==> src/rtl/adc_frame_queue_to_fifo.sv <==
// ADC frame push sequencer: queues packed frames in circular slots and serialises them to a ready/valid FIFO port.
// Define ADC_FRAME_HDR_EN to prefix each frame with a {8'hA5, seq, WORDS_OUT} header beat.
module adc_frame_queue_to_fifo #(
  parameter int unsigned DATA_W      = 32,
  parameter int unsigned WORDS_IN    = 10,
  parameter int unsigned WORDS_OUT   = 9,
  parameter int unsigned FRAME_DEPTH = 2,
  localparam int unsigned CNT_W      = $clog2(FRAME_DEPTH + 1)
) (
  input  logic                       clk,
  input  logic                       rst_n,
  input  logic                       cfg_enable,
  input  logic                       flush,
  input  logic                       clr_overrun,
  input  logic                       frame_valid,
  input  logic [DATA_W*WORDS_IN-1:0] frame_words_packed,
  output logic                       push_valid,
  output logic [DATA_W-1:0]          push_data,
  input  logic                       push_ready,
  output logic                       busy,
  output logic [CNT_W-1:0]           frames_queued,
  output logic                       frame_dropped,
  output logic [15:0]                drop_count,
  output logic                       overrun
);

`ifdef ADC_FRAME_HDR_EN
  localparam int unsigned LEN = WORDS_OUT + 1;
`else
  localparam int unsigned LEN = WORDS_OUT;
`endif
  localparam int unsigned IDX_W  = $clog2(LEN + 1);
  localparam int unsigned PTR_W  = (FRAME_DEPTH > 1) ? $clog2(FRAME_DEPTH) : 1;
  localparam int unsigned WIDX_W = (WORDS_OUT > 1) ? $clog2(WORDS_OUT) : 1;
  localparam int unsigned SLOT_W = DATA_W * WORDS_OUT;

  logic [SLOT_W-1:0] slot_mem [FRAME_DEPTH];

  logic [PTR_W-1:0]  wr_ptr, rd_ptr, nxt_wr, nxt_rd;
  logic [IDX_W-1:0]  idx, nxt_idx;
  logic [CNT_W-1:0]  nxt_count;
  logic [15:0]       nxt_drop_count;
  logic              nxt_overrun;
  logic [DATA_W-1:0] nxt_data;
  logic [WIDX_W-1:0] widx;
  logic              hs, last_beat, slot_free, accept, drop, fwd;

`ifdef ADC_FRAME_HDR_EN
  logic [7:0] seq_cnt;
  logic [7:0] slot_seq [FRAME_DEPTH];
  logic [7:0] hdr_seq;
`endif

  // Words above WORDS_OUT (e.g. CRC) are intentionally discarded.
  generate
    if (WORDS_IN > WORDS_OUT) begin : g_unused
      logic unused_upper_words;
      assign unused_upper_words = ^frame_words_packed[DATA_W*WORDS_IN-1:SLOT_W];
    end
  endgenerate

  function automatic logic [PTR_W-1:0] ptr_inc(input logic [PTR_W-1:0] p);
    return (p == PTR_W'(FRAME_DEPTH - 1)) ? '0 : p + PTR_W'(1);
  endfunction

  // Next-state: queue bookkeeping, drop accounting and the next presented word.
  always_comb begin
    hs             = push_valid && push_ready;
    last_beat      = hs && (idx == IDX_W'(LEN - 1));
    slot_free      = (frames_queued < CNT_W'(FRAME_DEPTH)) || last_beat;
    accept         = frame_valid && cfg_enable && slot_free && !flush;
    drop           = frame_valid && cfg_enable && !slot_free && !flush;
    nxt_wr         = wr_ptr;
    nxt_rd         = rd_ptr;
    nxt_idx        = idx;
    nxt_count      = frames_queued;
    nxt_drop_count = drop_count;
    nxt_overrun    = overrun;
    nxt_data       = '0;
    widx           = '0;
    fwd            = 1'b0;
`ifdef ADC_FRAME_HDR_EN
    hdr_seq        = '0;
`endif

    if (flush) begin
      nxt_wr    = '0;
      nxt_rd    = '0;
      nxt_idx   = '0;
      nxt_count = '0;
    end else begin
      if (hs) begin
        if (last_beat) begin
          nxt_idx = '0;
          nxt_rd  = ptr_inc(rd_ptr);
        end else begin
          nxt_idx = idx + IDX_W'(1);
        end
      end
      if (accept) nxt_wr = ptr_inc(wr_ptr);
      case ({accept, last_beat})
        2'b10:   nxt_count = frames_queued + CNT_W'(1);
        2'b01:   nxt_count = frames_queued - CNT_W'(1);
        default: nxt_count = frames_queued;
      endcase
    end

    if (drop) begin
      nxt_overrun    = 1'b1;
      nxt_drop_count = clr_overrun ? 16'd1 :
                       (drop_count == 16'hFFFF) ? drop_count : drop_count + 16'd1;
    end else if (clr_overrun) begin
      nxt_overrun    = 1'b0;
      nxt_drop_count = '0;
    end

    // A frame written this cycle into the slot about to be read is forwarded from the input.
    fwd = accept && (wr_ptr == nxt_rd);
`ifdef ADC_FRAME_HDR_EN
    widx = WIDX_W'(nxt_idx - IDX_W'(1));
    if (nxt_idx == '0) begin
      hdr_seq  = fwd ? seq_cnt : slot_seq[nxt_rd];
      nxt_data = DATA_W'({8'hA5, hdr_seq, 16'(WORDS_OUT)});
    end else begin
      nxt_data = fwd ? frame_words_packed[DATA_W*widx +: DATA_W]
                     : slot_mem[nxt_rd][DATA_W*widx +: DATA_W];
    end
`else
    widx     = WIDX_W'(nxt_idx);
    nxt_data = fwd ? frame_words_packed[DATA_W*widx +: DATA_W]
                   : slot_mem[nxt_rd][DATA_W*widx +: DATA_W];
`endif
    if (nxt_count == '0) nxt_data = '0;
  end

  always_ff @(posedge clk or negedge rst_n) begin
    if (!rst_n) begin
      wr_ptr        <= '0;
      rd_ptr        <= '0;
      idx           <= '0;
      frames_queued <= '0;
      push_valid    <= 1'b0;
      push_data     <= '0;
      busy          <= 1'b0;
      frame_dropped <= 1'b0;
      drop_count    <= '0;
      overrun       <= 1'b0;
    end else begin
      wr_ptr        <= nxt_wr;
      rd_ptr        <= nxt_rd;
      idx           <= nxt_idx;
      frames_queued <= nxt_count;
      push_valid    <= (nxt_count != '0);
      push_data     <= nxt_data;
      busy          <= (nxt_count != '0);
      frame_dropped <= drop;
      drop_count    <= nxt_drop_count;
      overrun       <= nxt_overrun;
    end
  end

  // Slot payload storage; contents are only observed once a slot is occupied.
  always_ff @(posedge clk) begin
    if (accept) slot_mem[wr_ptr] <= frame_words_packed[SLOT_W-1:0];
  end

`ifdef ADC_FRAME_HDR_EN
  always_ff @(posedge clk or negedge rst_n) begin
    if (!rst_n)      seq_cnt <= '0;
    else if (accept) seq_cnt <= seq_cnt + 8'd1;
  end

  always_ff @(posedge clk) begin
    if (accept) slot_seq[wr_ptr] <= seq_cnt;
  end
`endif

endmodule

==> config.mk <==
export PLATFORM = ihp-sg13g2
export DESIGN_NAME = adc_frame_queue_to_fifo
export DESIGN_NICKNAME = d
export VERILOG_FILES = /design/src/rtl/adc_frame_queue_to_fifo.sv
export SDC_FILE = /design/constraint.sdc
export NUM_CORES = 1
export LEC_CHECK = 0
export ABC_AREA = 1
export BUFFER_PORTS_ARGS = -buffer_cell sg13g2_buf_2
export CAP_MARGIN = 20
export CORE_MARGIN = 24
export CORE_UTILIZATION = 40
export CTS_CLUSTER_DIAMETER = 120
export CTS_CLUSTER_SIZE = 4
export DETAILED_ROUTE_END_ITERATION = 16
export GPL_TIMING_DRIVEN = 0
export PLACE_DENSITY = 0.59
export SLEW_MARGIN = 20
export SYNTH_ARGS = -nofsm -noshare
export SYNTH_HDL_FRONTEND = slang
export SYNTH_SLANG_ARGS = --single-unit
==> constraint.sdc <==
create_clock -name clk -period 1.4 [get_ports clk]
set_input_delay 0.14 -clock clk [delete_from_list [all_inputs] [get_ports clk]]
set_output_delay 0.14 -clock clk [all_outputs]
set_load 0.1 [all_outputs]
==> results of run 1 <==
[cell families after synthesis]
group | Yosys count | share of synthesized area
xor gates and xnor gates | 2 | 0.0004625
muxes | 4 | 0.001156
DFF | 635 | 0.4956
AOI/OAI and AO/OA | 1088 | 0.1608
and+or+nand+nor | 1954 | 0.2408
buffers and inverters | 796 | 0.1010
other | 1 | 0.0001156
[final cells by class]
class / instances / area (um^2)
buffer: 334 / 7753
clock buffer: 221 / 9567
clock inverter: 1 / 5.443
fill: 7839 / 57320
inverter: 455 / 2544
multi-input combinational: 3048 / 27110
sequential: 635 / 31120
tie: 576 / 4180
timing repair buffer: 1114 / 16070
[synthesized netlist by cell type, drive strengths merged (15+ instances only)]
cell type and instances:
inv 455, a22oi 89, nand2 1019, nor2 540
buf 341, o21ai 430, a21oi 566, nand3 241
nor3 49, nand2b 85, dfrbpq 635, nand3b 15
[final timing paths]
check,startpoint,endpoint,slack (ps),cells past startpoint
max,idx[2]$_DFF_PN0_,push_data[27]$_DFF_PN0_,-810,18
max reg2reg,idx[2]$_DFF_PN0_,push_data[27]$_DFF_PN0_,-810,18
min in group asynchronous,rst_n,frames_queued[1]$_DFF_PN0_,110,2
max in group asynchronous,rst_n,drop_count[9]$_DFFE_PN0P_,540,5
min reg2reg,slot_mem[0][265]$_DFFE_PP_,slot_mem[0][265]$_DFFE_PP_,290,2
min,frame_words_packed[135],slot_mem[1][135]$_DFFE_PP_,70,3
[power by group through the flow]
stage	logic (mW)	clock network [mW]	registers [mW]
final	10.4	30.0	32.9
after global routing	11.1	30.7	33.2
after CTS	9.95	29.8	32.8
after detailed placement	8.88	0	32.9
after global placement	8.52	0	32.8
after floorplan	5.64	0	32.7
[through the flow]
step                setup TNS (ps)  worst slack, ps  power [mW]    util
detailed placement         -751530            -2212       41.81  0.4942
finish                     -245890           -808.2       73.32  0.6318
global placement            -90830           -932.5       41.36  0.4790
global route               -291240           -845.2       74.99  0.6318
floorplan                   -49350           -250.5       38.29       -
CTS                        -184800           -707.8       72.58  0.6229
[flip-flops by register name, summed over array words and instances (netlist names)]
register and cells:
drop_count 16, frames_queued 2, overrun 1, slot_mem 576, frame_dropped 1, busy 1
idx 4, push_data 32, rd_ptr 1, wr_ptr 1
[critical path, delay by kind of cell (launching register included)]
family,cells,cell delay (ps)
buffers and inverters,8,590
flip-flops,1,200
AO/OA/AOI/OAI,4,760
AND/OR/NAND/NOR,6,510
[metal layers]
metal	track usage	vias to the layer above	share of wire
Metal1	-	18200	-
Metal2	0.3310	18000	0.41
Metal3	0.3063	1850	0.51
Metal4	0.01406	156	0.069
Metal5	0.009115	-	0.019
[what timing repair did]
action                                 4_1_cts  5_1_grt
setup buffers                               85       42
pin swaps                                  183      130
endpoints found under the hold margin      562        0
hold buffers                               285        0
setup endpoints to repair                  629      629
resized for setup                          759      187
==> summary.md, run 1 <==
| Metric | Value |
|---|---|
| Net Switching | `16.02 mW` |
| Max Cap Violations | `0` |
| HP Class | `input pin to flip-flop` |
| Leading cell type in the layout, fill and taps excluded | `nand2_1` |
| Proportion of power drawn by flip-flops and latches | `0.449` |
| Outcome | `finished, violations left` |
| Net Sw Frac | `0.2185` |
| Wirelength per Cell | `40.38 um` |
| Cell Pwr Density | `745.4 nW/um^2` |
| Worst slew slack as a fraction of its limit | `0.7748` |
| Count of boundary I/O pins | `381` |
| Clock tree root driver cell | `buf_16` |
| RD Place Congestion | `0.5983` |
| Worst stage delay on the critical path | `430 ps` |
| Antenna Cells | `0` |
| Combinational share of power | `0.141` |
| Data arrival time of the critical path | `2490 ps` |
| Peak fanout along the critical path | `7` |
| Violated checks | `max-fanout violations, negative setup slack` |
| Layout-stage area growth over the synthesis result | `56.68%` |
| Total Routing Usage GR | `0.1649` |
| Residual overflow from global routing | `0` |
| Cell count after placement | `5760` |
| Top achievable clock speed | `452.9 MHz` |
| Cell mode on critical path | `buf_16` |
| Post-Synthesis Cell Area | `62780 um^2` |
| Antenna Violating Nets Remaining | `0` |
| Most frequent cells in the layout | `nand2_1 (919), dfrbpq_1 (626), tiehi (576), buf_2 (543), a21oi_1 (468)` |
| Half-perimeter wire length after detailed placement | `206400 um` |
| Metal4 routed wirelength | `17690 um` |
| Post-route non-filler standard cell count | `6384` |
| Dominant cell type by area after synthesis | `dfrbpq_1` |
| Global-route wire length before repair | `343700 um` |
| Area of the core | `155700 um^2` |
| Final non-filler cell area | `98360 um^2` |
| Worst-Margin Slew | `564.6 ps` |
| Post-detailed-route DRC marker count | `0` |
| Final worst clock skew | `13.34 ps` |
| Number of warnings printed during yosys synthesis | `1` |
| Hold slack final | `71.96 ps` |
| Required @ worst endpoint | `1680 ps` |
| Kind of end point of the critical path | `flip-flop` |
| Standard-cell rows | `104` |
| Detailed-route wire length | `257800 um` |
| Number of design-rule violations left by the first detailed-router iteration | `3198` |
| Number of tap cells added at floorplan | `0` |
| Top post-synthesis cells by area | `dfrbpq_1 (50%), nand2_1 (11%), a21oi_1 (8.0%), o21ai_1 (6.2%), nor2_1 (6.2%)` |
| Number of library cell types mapped by synthesis | `34` |
| Skew-Pair Late Insertion Delay | `410 ps` |
| Worst path slowest cell | `o21ai_1` |
| Post-place instance area | `76930 um^2` |
| Count of final max-slew check failures | `0` |
| Final hold vios | `0` |
| Minimum setup slack in the final design | `-808.2 ps` |
| Pint | `57.29 mW` |
| Via count of the first global-routing pass | `37940` |
| Area share of the largest cell type after synthesis | `0.4956` |
| Clock-pin slew on the worst setup and hold paths | `20 ps` |
| Final worst-path cycle share | `1.577` |
| Sequential element share of the synthesized area | `0.4956` |
| Count of mapped cells out of synthesis | `4480` |
| Clock sink total | `635` |
| Fraction of layout cells with a size suffix above 1 | `0.2705` |
| Via total after detailed routing | `38210` |
| Largest net degree at the start of global routing | `17` |
| Width of the chip | `444.2 um` |
| CP cell instances | `inv_4 -> nand2_2 -> nor2_2 -> nand2_2 -> buf_8 -> nand2_2 -> a21oi_2 -> buf_8 -> buf_16 -> buf_16 -> buf_16 -> buf_16 -> buf_16 -> o21ai_1 -> a22oi_1 -> nand2_1 -> nand3_1 -> a21oi_2` |
| Worst vdd ir | `44.46 mV` |
| Effective utilization at floorplan | `0.4033` |
| Number of synthesized register bits | `635` |
| First drt pass iteration count | `6` |
| Wire length the detailed router placed on Metal2 | `105000 um` |
| Mean post-synth cell area | `14.01 um^2` |
| Count of final setup violators | `630` |
| Minimum clock period after layout | `2208 ps` |
| Clock tree from TritonCTS | `done` |
| Share of power burned in the clock network | `0.410` |
| Antenna violations before repair | `0` |
| CTS buffer count | `208` |
| Critical Path Source Type | `flip-flop` |
| Total Metal3 wirelength after detailed routing | `130300 um` |
| Number of buffers between clock root and the deepest sink | `4` |
| Leak | `4569 nW` |
| Kind of critical path | `flip-flop to flip-flop` |
| Number of nets in the final layout | `6699` |
| Number of max-fanout violations in the final report | `1` |
| CTS H-tree depth | `5` |
| Routed via count divided by cell count | `5.985` |
| Port bufs | `379` |
| Height of the die | `444.2 um` |
| Setup repair after global routing missed its margin | `yes` |
| Leading register cell type out of synthesis | `dfrbpq_1` |
| DIE AREA | `197300 um^2` |
Power figures use the tool's default switching activity.
==> inputs of run 2 (changes only) <==
PLACE_DENSITY = not set   (was 0.59)
SKIP_LAST_GASP = 1   (was not set)
==> summary.md, run 2 (synthesis results as in run 1) <==
| Metric | Value |
|---|---|
| Outcome | `finished, violations left` |
| Violated checks | `max-fanout violations, negative setup slack` |
| Count of final setup violators | `629 (-0.16%)` |
| Layout-stage area growth over the synthesis result | `53.70%` |
| Total Routing Usage GR | `0.1617 (-0.003274)` |
| Number of design-rule violations left by the first detailed-router iteration | `3560 (+11%)` |
| Area of the core | `155700 um^2 (unchanged)` |
| Kind of end point of the critical path | `flip-flop` |
| Antenna Violating Nets Remaining | `0 (unchanged)` |
| Minimum setup slack in the final design | `-925.2 ps (-117.1 ps)` |
| RD Place Congestion | `0.6043 (+1.0%)` |
| Largest register FFs | `576 (unchanged)` |
| Number of nets in the final layout | `6663 (-0.54%)` |
| Pint | `57.15 mW (-0.24%)` |
| Critical Path Source Type | `flip-flop` |
| Height of the die | `444.2 um (unchanged)` |
| Critical register-to-register path endpoint | `push_data[26]$_DFF_PN0_` |
| Setup repair after global routing missed its margin | `yes` |
| Worst slew slack as a fraction of its limit | `0.7883 (+0.01346)` |
| Cell depth of the worst flop-to-flop path | `17 (-1)` |
| Port bufs | `379 (unchanged)` |
| Net Switching | `15.83 mW (-1.2%)` |
| Most frequent cells in the layout | `nand2_1 (933), dfrbpq_1 (626), tiehi (576), buf_2 (547), a21oi_1 (473)` |
| Routed via count divided by cell count | `6.163 (+3.0%)` |
| Post-placement setup slack | `-2093 ps (+119.2 ps)` |
| Effective utilization at floorplan | `0.4033 (unchanged)` |
| Standard-cell rows | `104 (unchanged)` |
| Final hold vios | `0 (unchanged)` |
| Top achievable clock speed | `430.1 MHz (-5.0%)` |
| Width of the chip | `444.2 um (unchanged)` |
| Max Cap Violations | `0 (unchanged)` |
| CTS buffer count | `208 (unchanged)` |
| Antenna violations before repair | `0 (unchanged)` |
| Metal4 routed wirelength | `23680 um (+34%)` |
| Required @ worst endpoint | `1650 ps (-30 ps)` |
| Beginning of the worst register-to-register path | `idx[2]$_DFF_PN0_` |
| Largest net degree at the start of global routing | `17 (unchanged)` |
| Leading cell type in the layout, fill and taps excluded | `nand2_1` |
| Skew-Pair Late Insertion Delay | `410 ps (about the same)` |
| Combinational share of power | `0.140 (about the same)` |
| Minimum clock period after layout | `2325 ps (+117.1 ps)` |
| Largest register by flop count | `slot_mem` |
| Detailed-route wire length | `253700 um (-1.6%)` |
| Share of power burned in the clock network | `0.409 (about the same)` |
| Via total after detailed routing | `39130 (+2.4%)` |
| Peak fanout along the critical path | `8 (+1)` |
| Post-detailed-route DRC marker count | `0 (unchanged)` |
| FF-to-FF setup slack | `-930 ps (-120 ps)` |
| Total Metal3 wirelength after detailed routing | `122300 um (-6.1%)` |
| Wire length the detailed router placed on Metal2 | `103700 um (-1.2%)` |
| Number of max-fanout violations in the final report | `1 (unchanged)` |
| Final worst-path cycle share | `1.661 (+0.08361)` |
| Clock tree root driver cell | `buf_16` |
| Number of tap cells added at floorplan | `0 (unchanged)` |
| Clock tree from TritonCTS | `done` |
| Launching element of the worst setup path | `idx[2]$_DFF_PN0_` |
| Count of final max-slew check failures | `0 (unchanged)` |
| Global-route wire length before repair | `340100 um (-1.1%)` |
| Post-route setup TNS | `-286690 ps (-40800 ps)` |
| Cell Pwr Density | `756.4 nW/um^2 (+1.5%)` |
| Endpoint of the worst setup timing path | `push_data[26]$_DFF_PN0_` |
| Data arrival time of the critical path | `2580 ps (+90 ps)` |
| Half-perimeter wire length after detailed placement | `200700 um (-2.7%)` |
| Via count of the first global-routing pass | `37520 (-1.1%)` |
| Wirelength per Cell | `39.96 um (-1.0%)` |
| Clock-pin slew on the worst setup and hold paths | `20 ps (about the same)` |
| HP Class | `input pin to flip-flop` |
| Count of boundary I/O pins | `381 (unchanged)` |
| Worst-Margin Slew | `530.9 ps (-33.75 ps)` |
| Kind of critical path | `flip-flop to flip-flop` |
| Final worst clock skew | `10.72 ps (-2.619 ps)` |
| Proportion of power drawn by flip-flops and latches | `0.451 (+0.002)` |
| Fraction of layout cells with a size suffix above 1 | `0.2583 (-0.01217)` |
| CTS H-tree depth | `5 (unchanged)` |
| Final design utilization | `0.6198 (-0.01202)` |
| Worst vdd ir | `41.41 mV (-6.8%)` |
| Net Sw Frac | `0.2169 (-0.001642)` |
| Top Registers | `slot_mem: 576 flops, push_data: 32 flops, drop_count: 16 flops` |
| Clock sink total | `635 (unchanged)` |
| Hold slack final | `58.97 ps (-13.00 ps)` |
| Number of buffers between clock root and the deepest sink | `4 (unchanged)` |
| First drt pass iteration count | `5 (-1)` |
| Leak | `4662 nW (+2.0%)` |
| DIE AREA | `197300 um^2 (unchanged)` |
| Residual overflow from global routing | `0 (unchanged)` |
[run 2: changes by cell type in the layout (fill, tap and decap cells not counted), sizes merged]
cell / previous run / this run
dlygate4sd3: 285 / 282
antennanp: 0 / 1
buf: 1384 / 1351
[run 2: layout make-up]
cell class | instances | area (um^2)
Inverter | 455 | 2540
Multi-Input combinational cell | 3048 | 27050
Clock buffer | 221 | 9567
Timing Repair Buffer | 1075 | 14340
Sequential cell | 635 | 31120
Buffer | 337 | 7677
Clock inverter | 1 | 5.443
Fill cell | 7770 | 59190
Antenna cell | 1 | 5.443
Tie cell | 576 | 4180
[run 2: critical path, stage by stage, from the launching register on]
cell	delay (ps)
dfrbpq_2	200
inv_2	50
nand2_2	60
nor2_2	80
nand2_2	70
buf_8	90
nand2_2	40
a21oi_2	100
buf_4	100
buf_8	70
buf_8	90
buf_8	90
buf_8	100
o21ai_1	380
a22oi_1	180
nand2_1	60
nand3_1	220
a21oi_2	170
[run 2: how the worst min path moves through the flow]
stage,startpoint,to,cells after the start
2_1_floorplan,frame_words_packed[262],slot_mem[1][262]$_DFFE_PP_,2
3_3_place_gp,slot_mem[0][187]$_DFFE_PP_,slot_mem[0][187]$_DFFE_PP_,2
3_5_place_dp,slot_mem[0][78]$_DFFE_PP_,slot_mem[0][78]$_DFFE_PP_,2
4_1_cts,frame_words_packed[37],slot_mem[1][37]$_DFFE_PP_,3
5_1_grt,frame_words_packed[37],slot_mem[1][37]$_DFFE_PP_,3
6_report,frame_words_packed[141],slot_mem[0][141]$_DFFE_PP_,3
[run 2: metal layers]
| layer | part of all wire | track usage |
|---|---|---|
| Metal5 | 0.016 | 0.007581 |
| Metal4 | 0.093 | 0.01987 |
| Metal3 | 0.48 | 0.2866 |
| Metal2 | 0.41 | 0.3370 |
[run 2: power by group through the flow]
stage / sequential (mW) / combinational, mW / clock, mW
finish: 32.9 / 10.2 / 29.9
CTS: 32.8 / 9.67 / 29.7
global placement: 32.8 / 8.41 / 0
detailed placement: 32.9 / 8.80 / 0
global route: 33.1 / 10.9 / 30.5
floorplan: 32.7 / 5.64 / 0
[run 2: repair_timing]
item / 4_1_cts / 5_1_grt
endpoints found under the hold margin: 549 / 1
endpoints found under the setup margin: 628 / 628
gates resized for setup: 545 / 198
setup buffers: 56 / 36
hold buffers: 281 / 1
pin swaps: 153 / 110
[run 2: metrics by stage]
stage	std cells	cell area (um^2)	power [mW]
finish	6349	96490	72.99
global route	6348	96480	74.61
CTS	6315	94970	72.12
detailed placement	5760	76930	41.68
global placement	5434	74560	41.19
floorplan	5055	71120	38.29
==> inputs of run 3 (changes only) <==
SETUP_SLACK_MARGIN = 0.3   (was not set)
==> summary.md, run 3 (synthesis results as in run 1) <==
| Metric | Value |
|---|---|
| Outcome | `finished, violations left` |
| Violated checks | `max-fanout violations, negative setup slack` |
| Minimum clock period after layout | `2232 ps (-93.19 ps)` |
| Pint | `57.31 mW (+0.27%)` |
| Routed via count divided by cell count | `6.127 (-0.58%)` |
| Number of nets in the final layout | `6693 (+0.45%)` |
| Share of power burned in the clock network | `0.409 (about the same)` |
| Data arrival time of the critical path | `2490 ps (-90 ps)` |
| Worst vdd ir | `19.88 mV (-52%)` |
| Count of boundary I/O pins | `381 (unchanged)` |
| Kind of end point of the critical path | `flip-flop` |
| Top achievable clock speed | `448.0 MHz (+4.2%)` |
| Leak | `4601 nW (-1.3%)` |
| Count of final setup violators | `629 (unchanged)` |
| Post-detailed-route DRC marker count | `0 (unchanged)` |
| Multi-input combinational cell area | `27290 um^2 (+0.90%)` |
| Kind of critical path | `flip-flop to flip-flop` |
| Required @ worst endpoint | `1660 ps (about the same)` |
| Final hold vios | `0 (unchanged)` |
| Setup repair after global routing missed its margin | `yes` |
| Number of design-rule violations left by the first detailed-router iteration | `3784 (+6.3%)` |
| Final worst-path cycle share | `1.594 (-0.06657)` |
| Final worst clock skew | `12.64 ps (+1.910 ps)` |
| Leading cell type in the layout, fill and taps excluded | `nand2_1` |
| Largest register by flop count | `slot_mem` |
| Residual overflow from global routing | `0 (unchanged)` |
| Largest register FFs | `576 (unchanged)` |
| Layout-stage area growth over the synthesis result | `55.53%` |
| Max Cap Violations | `0 (unchanged)` |
| Number of max-fanout violations in the final report | `1 (unchanged)` |
| Filler Cells Inserted | `7757 (-0.17%)` |
| Cell Pwr Density | `750.9 nW/um^2 (-0.73%)` |
| Half-perimeter wire length after detailed placement | `199700 um (-0.50%)` |
| Critical Path Source Type | `flip-flop` |
| Fraction of layout cells with a size suffix above 1 | `0.2687 (+0.01039)` |
| Worst stage delay on the critical path | `300 ps (-80 ps)` |
| CTS buffer count | `208 (unchanged)` |
| Top Registers | `slot_mem: 576 flops, push_data: 32 flops, drop_count: 16 flops` |
| Port bufs | `379 (unchanged)` |
| Post-place instance area | `77060 um^2 (+0.18%)` |
| Net Sw Frac | `0.2183 (+0.001439)` |
| Height of the die | `444.2 um (unchanged)` |
| Combinational share of power | `0.142 (+0.002)` |
| Clock tree root driver cell | `buf_16` |
| Effective utilization at floorplan | `0.4033 (unchanged)` |
| DIE AREA | `197300 um^2 (unchanged)` |
| Worst path slowest cell | `o21ai_1` |
| Final non-filler cell area | `97640 um^2 (+1.2%)` |
| Global-route wire length before repair | `336300 um (-1.1%)` |
| Overall power consumption | `73.32 mW (+0.45%)` |
| Top delay family on crit path | `compound AO/OA/AOI/OAI gates` |
| Largest net degree at the start of global routing | `17 (unchanged)` |
| HP Class | `input pin to flip-flop` |
| RD Place Congestion | `0.6177 (+2.2%)` |
| Via count of the first global-routing pass | `37270 (-0.67%)` |
| Clock-pin slew on the worst setup and hold paths | `20 ps (about the same)` |
| Storage element area | `31120 um^2 (about the same)` |
| Number of tap cells added at floorplan | `0 (unchanged)` |
| Count of final max-slew check failures | `0 (unchanged)` |
| Clock sink total | `635 (unchanged)` |
| Post-placement setup slack | `-2263 ps (-170.4 ps)` |
| Antenna Cells | `0 (-1)` |
| Worst slew slack as a fraction of its limit | `0.8087 (+0.02039)` |
| Hold slack final | `74.27 ps (+15.30 ps)` |
| Skew-Pair Late Insertion Delay | `410 ps (about the same)` |
| Total Routing Usage GR | `0.1601 (-0.001538)` |
| Net Switching | `16.01 mW (+1.1%)` |
| Minimum setup slack in the final design | `-832.0 ps (+93.19 ps)` |
| Worst path buffer plus inverter count | `8 (+1)` |
| First drt pass iteration count | `5 (unchanged)` |
| CTS H-tree depth | `5 (unchanged)` |
| Number of buffers between clock root and the deepest sink | `4 (unchanged)` |
| Area of the core | `155700 um^2 (unchanged)` |
| Clock tree from TritonCTS | `done` |
| CP cell instances | `nand2_2 -> nor2_2 -> nand2_2 -> buf_8 -> nand2_2 -> a21oi_2 -> buf_8 -> buf_16 -> buf_16 -> buf_16 -> buf_16 -> buf_16 -> buf_16 -> o21ai_1 -> a22oi_1 -> nand2_1 -> nand3_1 -> a21oi_2` |
| Most frequent cells in the layout | `nand2_1 (903), dfrbpq_1 (627), tiehi (576), buf_2 (547), a21oi_1 (457)` |
| Worst-Margin Slew | `479.8 ps (-51.12 ps)` |
| Width of the chip | `444.2 um (unchanged)` |
| Antenna violations before repair | `1 (+1)` |
| Wirelength per Cell | `39.71 um (-0.63%)` |
| Antenna Violating Nets Remaining | `0 (unchanged)` |
| Detailed-route wire length | `253200 um (-0.17%)` |
| Via total after detailed routing | `39080 (-0.13%)` |
| Cell mode on critical path | `buf_16` |
| Standard-cell rows | `104 (unchanged)` |
| Peak fanout along the critical path | `4 (-4)` |
| Proportion of power drawn by flip-flops and latches | `0.449 (-0.002)` |
-- run 3: changes by cell type in the layout (fill, tap and decap cells not counted), sizes merged --
cell,previous run,this run
dlygate4sd3,282,287
buf,1351,1376
antennanp,1,0
-- run 3: tightest hold or removal path: stages --
cell     delay [ps]
buf_2            50
inv_1           130
a21oi_1         100
-- run 3: timing repair --
item,CTS,global route
setup endpoints to repair,640,648
gates resized for setup,475,352
hold buffers,285,2
pin swaps,130,171
endpoints found under the hold margin,563,3
setup buffers,46,63
-- run 3: per-stage QoR --
step                  util  TNS, ps  cells
floorplan                -   -54530   5055
global placement    0.4798  -103560   5434
detailed placement  0.4950  -766120   5760
CTS                 0.6080  -291990   6313
global route        0.6272  -389300   6378
finish              0.6272  -319890   6378
-- run 3: area by class of cell --
| class | count | area share |
|---|---|---|
| Buffer | 341 | 0.08136 |
| Clock buffer | 221 | 0.09799 |
| Clock inverter | 1 | 0.00005575 |
| Inverter | 455 | 0.02602 |
| Multi-Input combinational cell | 3048 | 0.2795 |
| Sequential cell | 635 | 0.3188 |
| Tie cell | 576 | 0.04281 |
| Timing Repair Buffer | 1101 | 0.1535 |
-- run 3: final timing paths --
kind | start | slack (ps) | depth (start not counted) | end
min | frame_words_packed[164] | 70 | 3 | slot_mem[1][164]$_DFFE_PP_
max in group asynchronous | rst_n | 650 | 4 | push_data[12]$_DFF_PN0_
min in group asynchronous | rst_n | 130 | 2 | push_data[14]$_DFF_PN0_
max reg2reg | busy$_DFF_PN0_ | -830 | 18 | push_data[24]$_DFF_PN0_
max | busy$_DFF_PN0_ | -830 | 18 | push_data[24]$_DFF_PN0_
min reg2reg | slot_mem[0][211]$_DFFE_PP_ | 280 | 2 | slot_mem[0][211]$_DFFE_PP_
-- run 3: power by group through the flow --
stage	clock [mW]	combinational [mW]	sequential (mW)
final	30.0	10.4	33.0
after global placement	0	8.43	32.8
after floorplan	0	5.66	32.7
after global routing	30.6	11.1	33.2
after CTS	29.7	9.69	32.8
after detailed placement	0	8.83	33.0
-- run 3: routing by layer --
metal,track usage,wire length (um)
Metal4,0.02233,24560
Metal3,0.2827,120500
Metal5,0.007719,4612
Metal2,0.3323,103600
